==> src/rtl/calc_cmd_sequencer_if.sv <==
// Command stream and calculator button bus shared by calc_cmd_sequencer and its environment.
interface calc_cmd_sequencer_if;
  localparam int unsigned NUM_W = 8;
  localparam int unsigned OP_W  = 2;

  logic [NUM_W-1:0] CmdNum;
  logic [OP_W-1:0]  CmdOp;
  logic             CmdValid;
  logic             CmdReady;
  logic [NUM_W-1:0] NumIn;
  logic [OP_W-1:0]  OpIn;
  logic             Enter;
  logic [NUM_W-1:0] NumOut;
  logic [NUM_W-1:0] Result;
  logic             ResultValid;
  logic             Busy;

  // Environment side: offers commands, drives the calculator accumulator back.
  modport master (
    output CmdNum, CmdOp, CmdValid, NumOut,
    input  CmdReady, NumIn, OpIn, Enter, Result, ResultValid, Busy
  );

  // Sequencer side.
  modport slave (
    input  CmdNum, CmdOp, CmdValid, NumOut,
    output CmdReady, NumIn, OpIn, Enter, Result, ResultValid, Busy
  );
endinterface

==> src/rtl/calc_cmd_sequencer.sv <==
// Buffers calculator commands and replays each as a setup / Enter press / release
// sequence, returning the calculator's NumOut as a one-cycle result strobe.
module calc_cmd_sequencer #(
  parameter int unsigned FIFO_DEPTH  = 4,
  parameter int unsigned HOLD_CYCLES = 2,
  parameter int unsigned GAP_CYCLES  = 2
) (
  input  logic                 clock,
  input  logic                 Reset,
  calc_cmd_sequencer_if.slave  bus
);
  localparam int unsigned NUM_W    = 8;
  localparam int unsigned OP_W     = 2;
  localparam int unsigned PTR_W    = $clog2(FIFO_DEPTH);
  localparam int unsigned CNT_W    = PTR_W + 1;
  localparam int unsigned MAX_WAIT = (HOLD_CYCLES > GAP_CYCLES) ? HOLD_CYCLES : GAP_CYCLES;
  localparam int unsigned TMR_W    = (MAX_WAIT > 1) ? $clog2(MAX_WAIT) : 1;

  typedef struct packed {
    logic [OP_W-1:0]  op;
    logic [NUM_W-1:0] num;
  } cmd_t;

  typedef enum logic [1:0] {
    IDLE    = 2'd0,
    SETUP   = 2'd1,
    PRESS   = 2'd2,
    RELEASE = 2'd3
  } state_t;

  cmd_t             mem [FIFO_DEPTH];
  logic [PTR_W-1:0] wr_ptr;
  logic [PTR_W-1:0] rd_ptr;
  logic [CNT_W-1:0] count;
  logic [CNT_W-1:0] count_next;
  logic             full;
  logic             empty;
  logic             push;
  logic             pop;
  cmd_t             head;
  state_t           state;
  logic [TMR_W-1:0] timer;

  assign full         = (count == CNT_W'(FIFO_DEPTH));
  assign empty        = (count == '0);
  assign bus.CmdReady = !full;
  assign push         = bus.CmdValid && !full;
  // The result-strobe cycle is spent idle so consecutive commands are 3+HOLD+GAP apart.
  assign pop          = (state == IDLE) && !empty && !bus.ResultValid;
  assign head         = mem[rd_ptr];

  // Occupancy after this cycle's push/pop.
  always_comb begin
    count_next = count;
    case ({push, pop})
      2'b10:   count_next = count + CNT_W'(1);
      2'b01:   count_next = count - CNT_W'(1);
      default: count_next = count;
    endcase
  end

  // FIFO storage write port.
  always_ff @(posedge clock) begin
    if (push) begin
      mem[wr_ptr] <= cmd_t'{op: bus.CmdOp, num: bus.CmdNum};
    end
  end

  // FIFO pointers and occupancy; reset empties the queue.
  always_ff @(posedge clock) begin
    if (Reset) begin
      wr_ptr <= '0;
      rd_ptr <= '0;
      count  <= '0;
    end else begin
      if (push) begin
        wr_ptr <= wr_ptr + PTR_W'(1);
      end
      if (pop) begin
        rd_ptr <= rd_ptr + PTR_W'(1);
      end
      count <= count_next;
    end
  end

  // Button sequencing FSM with registered calculator-side outputs.
  always_ff @(posedge clock) begin
    if (Reset) begin
      state           <= IDLE;
      timer           <= '0;
      bus.NumIn       <= '0;
      bus.OpIn        <= '0;
      bus.Enter       <= 1'b0;
      bus.Result      <= '0;
      bus.ResultValid <= 1'b0;
      bus.Busy        <= 1'b0;
    end else begin
      bus.ResultValid <= 1'b0;
      case (state)
        IDLE: begin
          bus.Enter <= 1'b0;
          if (pop) begin
            bus.NumIn <= head.num;
            bus.OpIn  <= head.op;
            bus.Busy  <= 1'b1;
            state     <= SETUP;
          end else begin
            bus.Busy <= (count_next != '0);
          end
        end
        SETUP: begin
          bus.Enter <= 1'b1;
          bus.Busy  <= 1'b1;
          timer     <= TMR_W'(HOLD_CYCLES - 1);
          state     <= PRESS;
        end
        PRESS: begin
          if (timer == '0) begin
            bus.Enter <= 1'b0;
            timer     <= TMR_W'(GAP_CYCLES - 1);
            state     <= RELEASE;
          end else begin
            timer <= timer - TMR_W'(1);
          end
        end
        RELEASE: begin
          if (timer == '0) begin
            bus.Result      <= bus.NumOut;
            bus.ResultValid <= 1'b1;
            bus.Busy        <= (count_next != '0);
            state           <= IDLE;
          end else begin
            timer <= timer - TMR_W'(1);
          end
        end
        default: begin
          bus.Enter <= 1'b0;
          state     <= IDLE;
        end
      endcase
    end
  end
endmodule

==> src/flat_wrapper.sv <==
// flat-port wrapper written by rule: the top's interface ports become plain ports
module calc_cmd_sequencer_flat 
#(
  parameter int unsigned FIFO_DEPTH  = 4,
  parameter int unsigned HOLD_CYCLES = 2,
  parameter int unsigned GAP_CYCLES  = 2
)
  (clock, Reset, bus_CmdNum, bus_CmdOp, bus_CmdValid, bus_NumOut, bus_CmdReady, bus_NumIn, bus_OpIn, bus_Enter, bus_Result, bus_ResultValid, bus_Busy);
  calc_cmd_sequencer_if bus_i ();
  input  logic clock;
  input  logic Reset;
  input wire logic [$bits(bus_i.CmdNum)-1:0] bus_CmdNum;
  input wire logic [$bits(bus_i.CmdOp)-1:0] bus_CmdOp;
  input wire logic [$bits(bus_i.CmdValid)-1:0] bus_CmdValid;
  input wire logic [$bits(bus_i.NumOut)-1:0] bus_NumOut;
  output wire logic [$bits(bus_i.CmdReady)-1:0] bus_CmdReady;
  output wire logic [$bits(bus_i.NumIn)-1:0] bus_NumIn;
  output wire logic [$bits(bus_i.OpIn)-1:0] bus_OpIn;
  output wire logic [$bits(bus_i.Enter)-1:0] bus_Enter;
  output wire logic [$bits(bus_i.Result)-1:0] bus_Result;
  output wire logic [$bits(bus_i.ResultValid)-1:0] bus_ResultValid;
  output wire logic [$bits(bus_i.Busy)-1:0] bus_Busy;
  assign bus_i.CmdNum = bus_CmdNum;
  assign bus_i.CmdOp = bus_CmdOp;
  assign bus_i.CmdValid = bus_CmdValid;
  assign bus_i.NumOut = bus_NumOut;
  assign bus_CmdReady = bus_i.CmdReady;
  assign bus_NumIn = bus_i.NumIn;
  assign bus_OpIn = bus_i.OpIn;
  assign bus_Enter = bus_i.Enter;
  assign bus_Result = bus_i.Result;
  assign bus_ResultValid = bus_i.ResultValid;
  assign bus_Busy = bus_i.Busy;
  calc_cmd_sequencer #(.FIFO_DEPTH(FIFO_DEPTH), .HOLD_CYCLES(HOLD_CYCLES), .GAP_CYCLES(GAP_CYCLES)) u_core (.clock(clock), .Reset(Reset), .bus(bus_i));
endmodule
==> config.mk <==
export PLATFORM = asap7
export DESIGN_NAME = calc_cmd_sequencer_flat
export DESIGN_NICKNAME = d
export VERILOG_FILES = /design/src/rtl/calc_cmd_sequencer_if.sv /design/src/rtl/calc_cmd_sequencer.sv /design/src/flat_wrapper.sv
export SDC_FILE = /design/constraint.sdc
export NUM_CORES = 1
export LEC_CHECK = 0
export BUFFER_PORTS_ARGS = -buffer_cell BUFx2_ASAP7_75t_R
export CAP_MARGIN = 30
export CORE_UTILIZATION = 36
export CORNER = TC
export DETAILED_ROUTE_END_ITERATION = 6
export PLACE_DENSITY = 0.53
export SETUP_SLACK_MARGIN = 15.0
export SLEW_MARGIN = 20
export SYNTH_ARGS = -nofsm -noshare
export SYNTH_HDL_FRONTEND = slang
export SYNTH_SLANG_ARGS = --single-unit
==> constraint.sdc <==
# times in ps, capacitances in fF
create_clock -name clock -period 491 [get_ports clock]
set_input_delay 49.1 -clock clock [delete_from_list [all_inputs] [get_ports clock]]
set_output_delay 49.1 -clock clock [all_outputs]
set_load 5 [all_outputs]
==> reports/results.txt, run 1 <==
status -> complete, no violations
share of layout cells above drive strength 1 -> 24.1%
wl on M2 -> 392 µm
largest family of logic cells by synthesized area -> simple AND/OR/NAND/NOR gates
Startpoint Class -> flop
worst hold path class -> in2reg
Peak VDD IR -> 2.81 mV
TritonCTS Sinks -> 71
XOR/XNOR share of the synthesized area -> 1.79%
DRC Markers -> 0
synthesized area per cell -> 0.129 µm²
pwr dens -> 13,700 nW/µm²
final hold vios -> 0
std cell rows -> 41
Routed WL -> 801 µm
vias in the first global route -> 2,618
mapped cell area -> 46.6 µm²
post-synth cell types -> 29
die area -> 179 µm²
GR M3 Demand/Resource -> 9.52%
Crit Path Category -> reg2reg
routed via count -> 2,924
CTS Buffer Depth -> 2
Crit. End Element -> flop
initial core utilization -> 37.1%
post-route insts no fill -> 476
relative slew slack -> 44.6%
compound-cell area share of the yosys netlist -> 19.1%
post-synthesis sequential area ratio -> 44.5%
GR Util M4 -> 2.45%
max-slew violation count -> 0
postcts setup bufs -> 0
synth warn -> 1
clk root buf -> BUFx4
Post-DP HPWL -> 557 µm
first-pass GRT wire length -> 1.27 mm
DR WL/cell -> 1.68 µm
die width -> 13.4 µm
H-tree level count -> 3
post-DR vias/cell -> 6.14
most common cell after layout, fill and taps aside -> DFFHQNx1
Mapped Cells -> 361
antenna violation net count after detailed routing -> 0
RSZ-0062 raised after global routing -> false
CP max FO -> 20
commonest non-fill, non-tap cells in the layout -> 71 x DFFHQNx1, 53 x INVx1, 45 x AO21x1
global placement routability congestion -> 0.520
Placement Cell Area -> 49.5 µm²
Ant. Diodes -> 0
leakage power -> 40.6 nW
CTS hold repair buffers -> 0
setup TNS -> 0 ps
core region area -> 126 µm²
Layout area overhead -> 9.58%
total track usage -> 5.63%
router iterations before antenna repair -> 2
worst-margin pin slew -> 177 ps
PostCTS Resize Cnt -> 0
drt initial violations -> 44
final setup fails -> 0
final cycle utilization of the critical path -> 66.9%
Layout Nets -> 413
WP data required -> 547 ps
critical path arrival -> 385 ps
post-synthesis simple-gate area fraction -> 24.2%
I/O pins -> 43
M4 WL post-DR -> 61 µm
Skew-Pair Late Insertion Delay -> 62 ps
global routing M2 resource utilization -> 14.2%
Clock Pin Slew Worst Setup and Hold Paths -> 22 ps
Max-Cap Viols -> 0
largest net degree at the start of global routing -> 38
CTS tree -> done
die height -> 13.4 µm
Peak Freq -> 3040 MHz
grt total ovfl -> 0
port bufs -> 42
synthesized-area fraction occupied by adder cells -> 0%
Num CTS Buffers -> 9
Final min period -> 329 ps
Design Area, Final -> 51.0 µm²
number of synthesized register bits -> 71
busiest layer in global routing -> M2
Clock Skew -> 4.14 ps
post-synth net total -> 382
M3 wire len -> 327 µm
total placed cells including tap cells -> 463
## critical path, cell delays in order (launching register included)
cell      delay [ps]
DFFHQNx1          74
NAND2x1           33
OA21x2            51
AND3x1           102
NOR2x1            28
AO21x1            27
## path summary, 6_finish.rpt
path	startpoint	endpoint	slack (ps)	depth (start not counted)
setup / recovery	u_core.count[1]	u_core.mem[2][9]	162	5
hold / removal	bus_NumOut[6]	u_core.bus.Result[6]	8	2
setup reg to reg	u_core.count[1]	u_core.mem[2][9]	162	5
hold reg to reg	u_core.bus.Result[6]	u_core.bus.Result[6]	64	2
## through the flow
step | hold slack (ps) | total power (W) | setup WS (ps) | utilization [%]
final | 8.11 | 0.000701 | 162 | 40.6
after global routing | 4.77 | 0.000728 | 151 | 40.6
after CTS | 5.93 | 0.000707 | 166 | 40.6
after detailed placement | 63.8 | 0.000602 | 172 | 39.5
after global placement | 63.7 | 0.000602 | 176 | 39.5
after floorplan | 57.3 | 0.000584 | 258 | -
## cell families after synthesis
logic type	after synthesis
flip-flops	71
buffers and inverters	76
AO/OA/AOI/OAI	85
XOR/XNOR	5
AND/OR/NAND/NOR	124
## cells in the mapped netlist
master	instances	share of area (%)
AND2x2	6	1.1
AND3x1	19	3.6
AND4x1	12	2.6
AO211x2	1	0.50
AO21x1	45	8.5
AO221x2	1	0.34
AO22x1	8	2.3
AO32x1	1	0.25
AOI211x1	1	0.38
AOI21x1	1	0.25
BUFx12f	1	0.56
BUFx2	9	1.4
BUFx3	4	0.75
BUFx4f	1	0.25
BUFx6f	8	2.5
DFFHQNx1	71	44
INVx1	53	5.0
NAND2x1	33	6.2
NAND3x2	1	0.63
NOR2x1	36	6.8
OA211x2	22	5.5
OA21x2	3	0.66
OAI21x1	2	0.50
OR2x2	1	0.19
OR2x4	1	0.25
OR3x1	15	2.8
XNOR2x1	2	0.75
XNOR2x2	2	0.69
XOR2x2	1	0.34
## flip-flops by register name (all words and copies together) (netlist names)
register / count
u_core.wr_ptr: 2
u_core.mem: 40
u_core.bus.OpIn: 2
u_core.count: 3
u_core.bus.Busy: 1
u_core.bus.NumIn: 8
u_core.state: 2
u_core.bus.Result: 8
u_core.bus.Enter: 1
u_core.bus.ResultValid: 1
u_core.rd_ptr: 2
u_core.timer: 1
## metal layers
metal	share of wire [%]	vias up
M1	-	1245
M2	49	1552
M3	41	108
M4	7.6	19
M5	2.2	0
M6	0	0
M7	0	-
## where the power goes
group          switching, W  internal, W
clock             0.0000556    0.0000526
combinational      0.000140     0.000139
sequential        0.0000462     0.000268
## layout make-up
cell class / count / area [µm²]
clock buffer: 13 / 1.47
tap: 82 / 2.39
fill: 612 / 74.5
multi-input combinational: 214 / 21.0
sequential: 71 / 20.7
inverter: 53 / 2.32
timing repair buffer: 43 / 3.15
Note: power is estimated with default switching activity, not from simulation.
==> run 2: changes to the inputs <==
- ABC_AREA: unset -> 1
- clock period: 491 -> 340 ps (I/O delays scaled with it)
==> run 2 against run 1 <==
  * Via count is 3.2% higher
  * First-iteration DRC count is 41% lower
  * Synthesized cell count is 2.2% higher
  * Worst setup slack worse by 110 ps
  * Total power is 45% higher
  * Critical path type unchanged
==> reports/results.txt, run 2 <==
Ant. Diodes -> 0 (unchanged)
post-synth net total -> 390 (was 382)
I/O pins -> 43 (unchanged)
relative slew slack -> 69.0% (was 44.6%)
number of synthesized register bits -> 71 (unchanged)
router iterations before antenna repair -> 2 (unchanged)
power consumption -> 0.00102 W (was 0.000701 W)
mapped cell area -> 46.9 µm² (was 46.6 µm²)
crit-path cells -> NAND2x2, OAI21x1, BUFx3, OR3x1, BUFx3, NAND2x1, OA21x2 (was NAND2x1, OA21x2, AND3x1, NOR2x1, AO21x1)
Mapped Cells -> 369 (was 361)
reg2reg end -> u_core.mem[1][5] (was u_core.mem[2][9])
final cycle utilization of the critical path -> 83.2% (was 66.9%)
die height -> 13.4 µm (about the same)
Synth area leaders -> DFFHQNx1 44%, OA21x2 10%, NAND2x1 9.1% (was DFFHQNx1 44%, AO21x1 8.5%, NOR2x1 6.8%)
Post-DP HPWL -> 566 µm (was 557 µm)
Layout Nets -> 452 (was 413)
Clock Skew -> 4.11 ps (was 4.14 ps)
worst hold path startpoint -> bus_NumOut[7] (was bus_NumOut[6])
synthesized area per cell -> 0.127 µm² (was 0.129 µm²)
postcts setup bufs -> 0 (unchanged)
initial core utilization -> 37.4% (was 37.1%)
share of layout cells above drive strength 1 -> 36.5% (was 24.1%)
worst hold path class -> in2reg (unchanged)
commonest non-fill, non-tap cells in the layout -> 71 x DFFHQNx1, 64 x BUFx2, 54 x INVx1 (was 71 x DFFHQNx1, 53 x INVx1, 45 x AO21x1)
cells on worst reg2reg path -> 7 (was 5)
Top Registers -> u_core.mem: 40 flops, u_core.bus.NumIn: 8 flops, u_core.bus.Result: 8 flops (unchanged)
Slowest-stage cell, CP -> DFFHQNx1 (was AND3x1)
Startpoint Class -> flop (unchanged)
H-tree level count -> 3 (unchanged)
max-slew violation count -> 0 (unchanged)
die area -> 180 µm² (was 179 µm²)
slowest stage delay, CP -> 75 ps (was 102 ps)
total track usage -> 6.01% (was 5.63%)
post-synthesis sequential area ratio -> 44.1% (was 44.5%)
Crit. End Element -> flop (unchanged)
Largest register FFs -> 40 (unchanged)
RR Startpoint -> u_core.count[0] (was u_core.count[1])
DR WL/cell -> 1.59 µm (was 1.68 µm)
setup TNS -> 0 ps (unchanged)
global placement routability congestion -> 0.512 (was 0.520)
Post-synth top cells -> 71 x DFFHQNx1, 54 x INVx1, 49 x NAND2x1 (was 71 x DFFHQNx1, 53 x INVx1, 45 x AO21x1)
most frequent cell after synthesis -> DFFHQNx1 (unchanged)
leakage power -> 45.3 nW (was 40.6 nW)
synth warn -> 1 (unchanged)
Hold Path End -> u_core.bus.Result[7] (was u_core.bus.Result[6])
critical path arrival -> 334 ps (was 385 ps)
PostCTS Resize Cnt -> 0 (unchanged)
WP data required -> 391 ps (was 547 ps)
Reg with most FFs -> u_core.mem (unchanged)
CTS Buffer Depth -> 2 (unchanged)
largest net degree at the start of global routing -> 26 (was 38)
pwr dens -> 18,800 nW/µm² (was 13,700 nW/µm²)
TritonCTS Sinks -> 71 (unchanged)
clk root buf -> BUFx4 (unchanged)
R2R setup slack -> 57 ps (was 162 ps)
Async SR Flop Fraction -> 0% (unchanged)
post-DR vias/cell -> 5.82 (was 6.14)
most common cell after layout, fill and taps aside -> DFFHQNx1 (unchanged)
Synth Flop Type -> DFFHQNx1 (unchanged)
Layout area overhead -> 15.7% (was 9.58%)
Skew-Pair Late Insertion Delay -> 63 ps (was 62 ps)
post-synth cell types -> 26 (was 29)
Num CTS Buffers -> 9 (unchanged)
antenna violation net count after detailed routing -> 0 (unchanged)
area leader, netlist -> DFFHQNx1 (unchanged)
hold path depth -> 3 (was 2)
status -> complete, no violations (unchanged)
Peak Freq -> 3540 MHz (was 3040 MHz)
DRC Markers -> 0 (unchanged)
routed via count -> 3,017 (was 2,924)
final hold vios -> 0 (unchanged)
Routed WL -> 826 µm (was 801 µm)
worst-margin pin slew -> 99.3 ps (was 177 ps)
RSZ-0062 raised after global routing -> false (unchanged)
crit-path most repeated cell -> BUFx3
port bufs -> 42 (unchanged)
Clock Pin Slew Worst Setup and Hold Paths -> 23 ps (was 22 ps)
std cell rows -> 41 (unchanged)
Final min period -> 283 ps (was 329 ps)
CTS tree -> done (unchanged)
Peak VDD IR -> 3.59 mV (was 2.81 mV)
die width -> 13.4 µm (about the same)
CP max FO -> 20 (unchanged)
vias in the first global route -> 2,786 (was 2,618)
drt initial violations -> 26 (was 44)
core region area -> 126 µm² (unchanged)
area share of the largest cell type after synthesis -> 44.1% (was 44.5%)
grt total ovfl -> 0 (unchanged)
Crit Path Category -> reg2reg (unchanged)
first-pass GRT wire length -> 1.33 mm (was 1.27 mm)
final setup fails -> 0 (unchanged)
Max-Cap Viols -> 0 (unchanged)
run 2: final cells by class:
| class | count | area, µm² |
|---|---|---|
| multi-input combinational | 224 | 22.0 |
| timing repair buffer | 69 | 5.21 |
| inverter | 56 | 2.51 |
| tap | 82 | 2.39 |
| sequential | 71 | 20.7 |
| clock buffer | 13 | 1.25 |
| fill | 677 | 71.2 |
| clock inverter | 3 | 0.219 |
run 2: cells by family (layout without fill, tap and decap cells):
kind of cell              after synthesis  after routing  synth area share [%]
DFF                                    71             71                  44.1
and+or+nand+nor                       122            122                  23.8
xor gates and xnor gates                1              1                 0.373
buffers and inverters                  74            141                  8.95
AOI/OAI and AO/OA                     101            101                  22.7
run 2: critical path, delay by kind of cell, from the launching register on:
kind	cells	cell delay, ps
and+or+nand+nor	3	75
DFF	1	75
AOI/OAI and AO/OA	2	42
buffers and inverters	2	71
run 2: repair_timing:
item | in CTS | in global routing
hold endpoints to repair | 39 | 0
setup endpoints to repair | 0 | 0
hold buffers | 19 | 0
run 2: layer usage:
layer	GRT usage, %	vias to the layer above	wire length, µm
M1	-	1300	-
M2	14.1	1590	380
M3	10.6	96	362
M4	2.55	31	51
M5	2.55	0	31
M6	0	0	0
M7	0	-	0
run 2: report_power, final:
| part | switching [W] | internal, W | total (W) |
|---|---|---|---|
| clock | 0.0000860 | 0.0000649 | 0.000151 |
| combinational | 0.000242 | 0.000205 | 0.000446 |
| sequential | 0.0000461 | 0.000375 | 0.000421 |
| total | 0.000374 | 0.000645 | 0.00102 |
run 2: worst max-delay path by stage:
| stage | startpoint | endpoint | slack, ps | depth (start not counted) |
|---|---|---|---|---|
| 2_1_floorplan | u_core.count[0] | u_core.mem[3][0] | 86 | 6 |
| 3_3_place_gp | u_core.count[0] | u_core.mem[1][9] | 65 | 7 |
| 3_5_place_dp | u_core.count[0] | u_core.mem[1][5] | 59 | 7 |
| 4_1_cts | u_core.count[0] | u_core.mem[1][5] | 59 | 7 |
| 5_1_grt | u_core.count[0] | u_core.mem[1][9] | 50 | 7 |
| 6_report | u_core.count[0] | u_core.mem[1][5] | 57 | 7 |
run 2: through the flow:
| step | std cells | area [µm²] | worst slack (ps) | hold slack (ps) | util [%] |
|---|---|---|---|---|---|
| after floorplan | 369 | 46.9 | 85.8 | 41.1 | - |
| after global routing | 518 | 54.3 | 49.5 | 0.230 | 43.3 |
| after global placement | 483 | 51.4 | 64.5 | 58.0 | 41.0 |
| after detailed placement | 483 | 51.4 | 59.2 | 58.0 | 41.0 |
| after CTS | 518 | 54.3 | 59.2 | 3.28 | 43.3 |
| final | 518 | 54.3 | 57.3 | 6.01 | 43.3 |
==> run 3: changes to the inputs <==
- PLACE_DENSITY: 0.53 -> 0.54
- clock period: 340 -> 250 ps (I/O delays scaled with it)
==> run 3 against run 2 <==
  * Sequential power is 36% higher
  * Non-clock buffer count increased by 40
  * Worst setup slack got worse by 51 ps
  * Via count increased by 8.3%
==> reports/results.txt, run 3 (synthesis gave the netlist of run 2 again) <==
Skew-Pair Late Insertion Delay -> 62 ps (was 63 ps)
CTS tree -> done (unchanged)
hold path depth -> 3 (unchanged)
port bufs -> 42 (unchanged)
commonest non-fill, non-tap cells in the layout -> 72 x BUFx2, 71 x DFFHQNx1, 54 x INVx1 (was 71 x DFFHQNx1, 64 x BUFx2, 54 x INVx1)
DRC Markers -> 0 (unchanged)
RSZ-0062 raised after global routing -> true (was false)
WP data required -> 300 ps (was 391 ps)
most common cell after layout, fill and taps aside -> BUFx2 (was DFFHQNx1)
max-slew violation count -> 0 (unchanged)
power consumption -> 0.00149 W (was 0.00102 W)
Peak VDD IR -> 4.99 mV (was 3.59 mV)
filler cell count -> 681 (was 677)
CP max FO -> 5 (was 20)
Clock Pin Slew Worst Setup and Hold Paths -> 22 ps (was 23 ps)
Ant. Diodes -> 0 (unchanged)
Peak Freq -> 4110 MHz (was 3540 MHz)
final cycle utilization of the critical path -> 97.4% (was 83.2%)
final hold vios -> 0 (unchanged)
routed via count -> 3,268 (was 3,017)
std cell rows -> 41 (unchanged)
die height -> 13.4 µm (unchanged)
H-tree level count -> 3 (unchanged)
Clock Skew -> 3.46 ps (was 4.11 ps)
grt total ovfl -> 0 (unchanged)
Layout area overhead -> 26.4% (was 15.7%)
leakage power -> 53.2 nW (was 45.3 nW)
largest net degree at the start of global routing -> 21 (was 26)
total track usage -> 6.24% (was 6.01%)
first-pass GRT wire length -> 1.43 mm (was 1.33 mm)
critical path arrival -> 294 ps (was 334 ps)
Seq. cell area -> 20.7 µm² (unchanged)
die area -> 180 µm² (unchanged)
post-DR vias/cell -> 5.87 (was 5.82)
Startpoint Class -> flop (unchanged)
worst-margin pin slew -> 82.0 ps (was 99.3 ps)
cells on worst reg2reg path -> 7 (unchanged)
worst hold path class -> in2reg (unchanged)
vias in the first global route -> 3,122 (was 2,786)
TritonCTS Sinks -> 71 (unchanged)
Max-Cap Viols -> 0 (unchanged)
clk root buf -> BUFx4 (unchanged)
busiest layer in global routing -> M2 (unchanged)
Largest register FFs -> 40 (unchanged)
Hold Path End -> u_core.mem[3][6] (was u_core.bus.Result[7])
Routed WL -> 940 µm (was 826 µm)
I/O pins -> 43 (unchanged)
Reg with most FFs -> u_core.mem (unchanged)
global placement routability congestion -> 0.522 (was 0.512)
Crit. End Element -> flop (unchanged)
drt initial violations -> 42 (was 26)
Layout Nets -> 492 (was 452)
GR Util M4 -> 2.33% (was 2.55%)
Post-DP HPWL -> 598 µm (was 566 µm)
Top Registers -> u_core.mem: 40 flops, u_core.bus.NumIn: 8 flops, u_core.bus.Result: 8 flops (unchanged)
pwr dens -> 25,200 nW/µm² (was 18,800 nW/µm²)
share of layout cells above drive strength 1 -> 45.7% (was 36.5%)
router iterations before antenna repair -> 2 (unchanged)
CTS Buffer Depth -> 2 (unchanged)
initial core utilization -> 37.4% (unchanged)
RR Startpoint -> u_core.count[1] (was u_core.count[0])
DR WL/cell -> 1.69 µm (was 1.59 µm)
Num CTS Buffers -> 9 (unchanged)
die width -> 13.4 µm (unchanged)
core region area -> 126 µm² (unchanged)
GR M3 Demand/Resource -> 11.5% (was 10.6%)
Crit Path Category -> reg2reg (unchanged)
reg2reg end -> u_core.mem[1][5] (unchanged)
status -> complete, no violations (unchanged)
worst hold path startpoint -> bus_CmdNum[6] (was bus_NumOut[7])
global routing M2 resource utilization -> 14.3% (was 14.1%)
antenna violation net count after detailed routing -> 0 (unchanged)
R2R setup slack -> 7 ps (was 57 ps)
final setup fails -> 0 (unchanged)
setup TNS -> 0 ps (unchanged)
multi-input logic area -> 23.1 µm² (was 22.0 µm²)
Final min period -> 243 ps (was 283 ps)
relative slew slack -> 74.4% (was 69.0%)
[run 3: cell types whose count changed in the layout (fill, tap and decap cells not counted), sizes merged]
cell  previous run  this run
INV             59        56
BUF             82       124
[run 3: power breakdown]
part           total [W]  switching [W]  internal, W
Sequential      0.000571      0.0000599     0.000511
Clock           0.000209       0.000111    0.0000981
Combinational   0.000715       0.000361     0.000353
[run 3: worst max-delay path, stage by stage, from the launching register on]
cell	delay [ps]
DFFHQNx1	57
BUFx3	27
NAND2x2	14
OAI21x1	19
OR3x2	48
BUFx6f	27
NAND2x1	13
OA21x2	22
[run 3: what timing repair did]
action                                 4_1_cts  5_1_grt
setup buffers                                5        8
setup endpoints to repair                   36       51
pin swaps                                    2        6
hold buffers                                27        0
endpoints found under the hold margin       39        0
gates resized for setup                      2       24
cloned                                       0        5
[run 3: layout make-up]
type	instances	share of cell area (%)
inverter	56	4.23
multi-input combinational	224	39.0
clock buffer	15	2.51
timing repair buffer	109	15.3
sequential	71	34.9
tap	82	4.03
[run 3: through the flow]
step | hold slack [ps] | setup slack, ps | cells | cell area (µm²) | util (%)
3_3_place_gp | 48.8 | 7.41 | 497 | 53.1 | 42.3
2_1_floorplan | 32.1 | -3.50 | 369 | 47.2 | -
4_1_cts | 1.94 | 7.91 | 544 | 57.2 | 45.5
3_5_place_dp | 48.9 | 3.55 | 497 | 53.1 | 42.3
6_report | 4.59 | 6.59 | 557 | 59.3 | 47.2
5_1_grt | 0.122 | -1.56 | 557 | 59.3 | 47.2
[run 3: how the worst max path moves through the flow]
stage,startpoint,end,slack (ps),depth (start not counted)
after floorplan,u_core.count[0],u_core.mem[3][0],-4,6
after global placement,u_core.count[0],u_core.bus.OpIn[0],7,6
after detailed placement,u_core.count[0],u_core.bus.Busy,4,8
after CTS,u_core.count[0],bus_CmdReady,8,4
after global routing,u_core.count[1],u_core.bus.Busy,-2,9
final,u_core.count[1],u_core.mem[1][5],7,7
[run 3: metal layers]
metal  vias to the layer above  share of wire, %  routed length [µm]
M3                         103                44                 416
M6                           0                 0                   0
M5                           0               3.4                  32
M2                        1755                45                 426
M7                           -                 0                   0
M4                          31               6.9                  65
M1                        1379                 -                   -
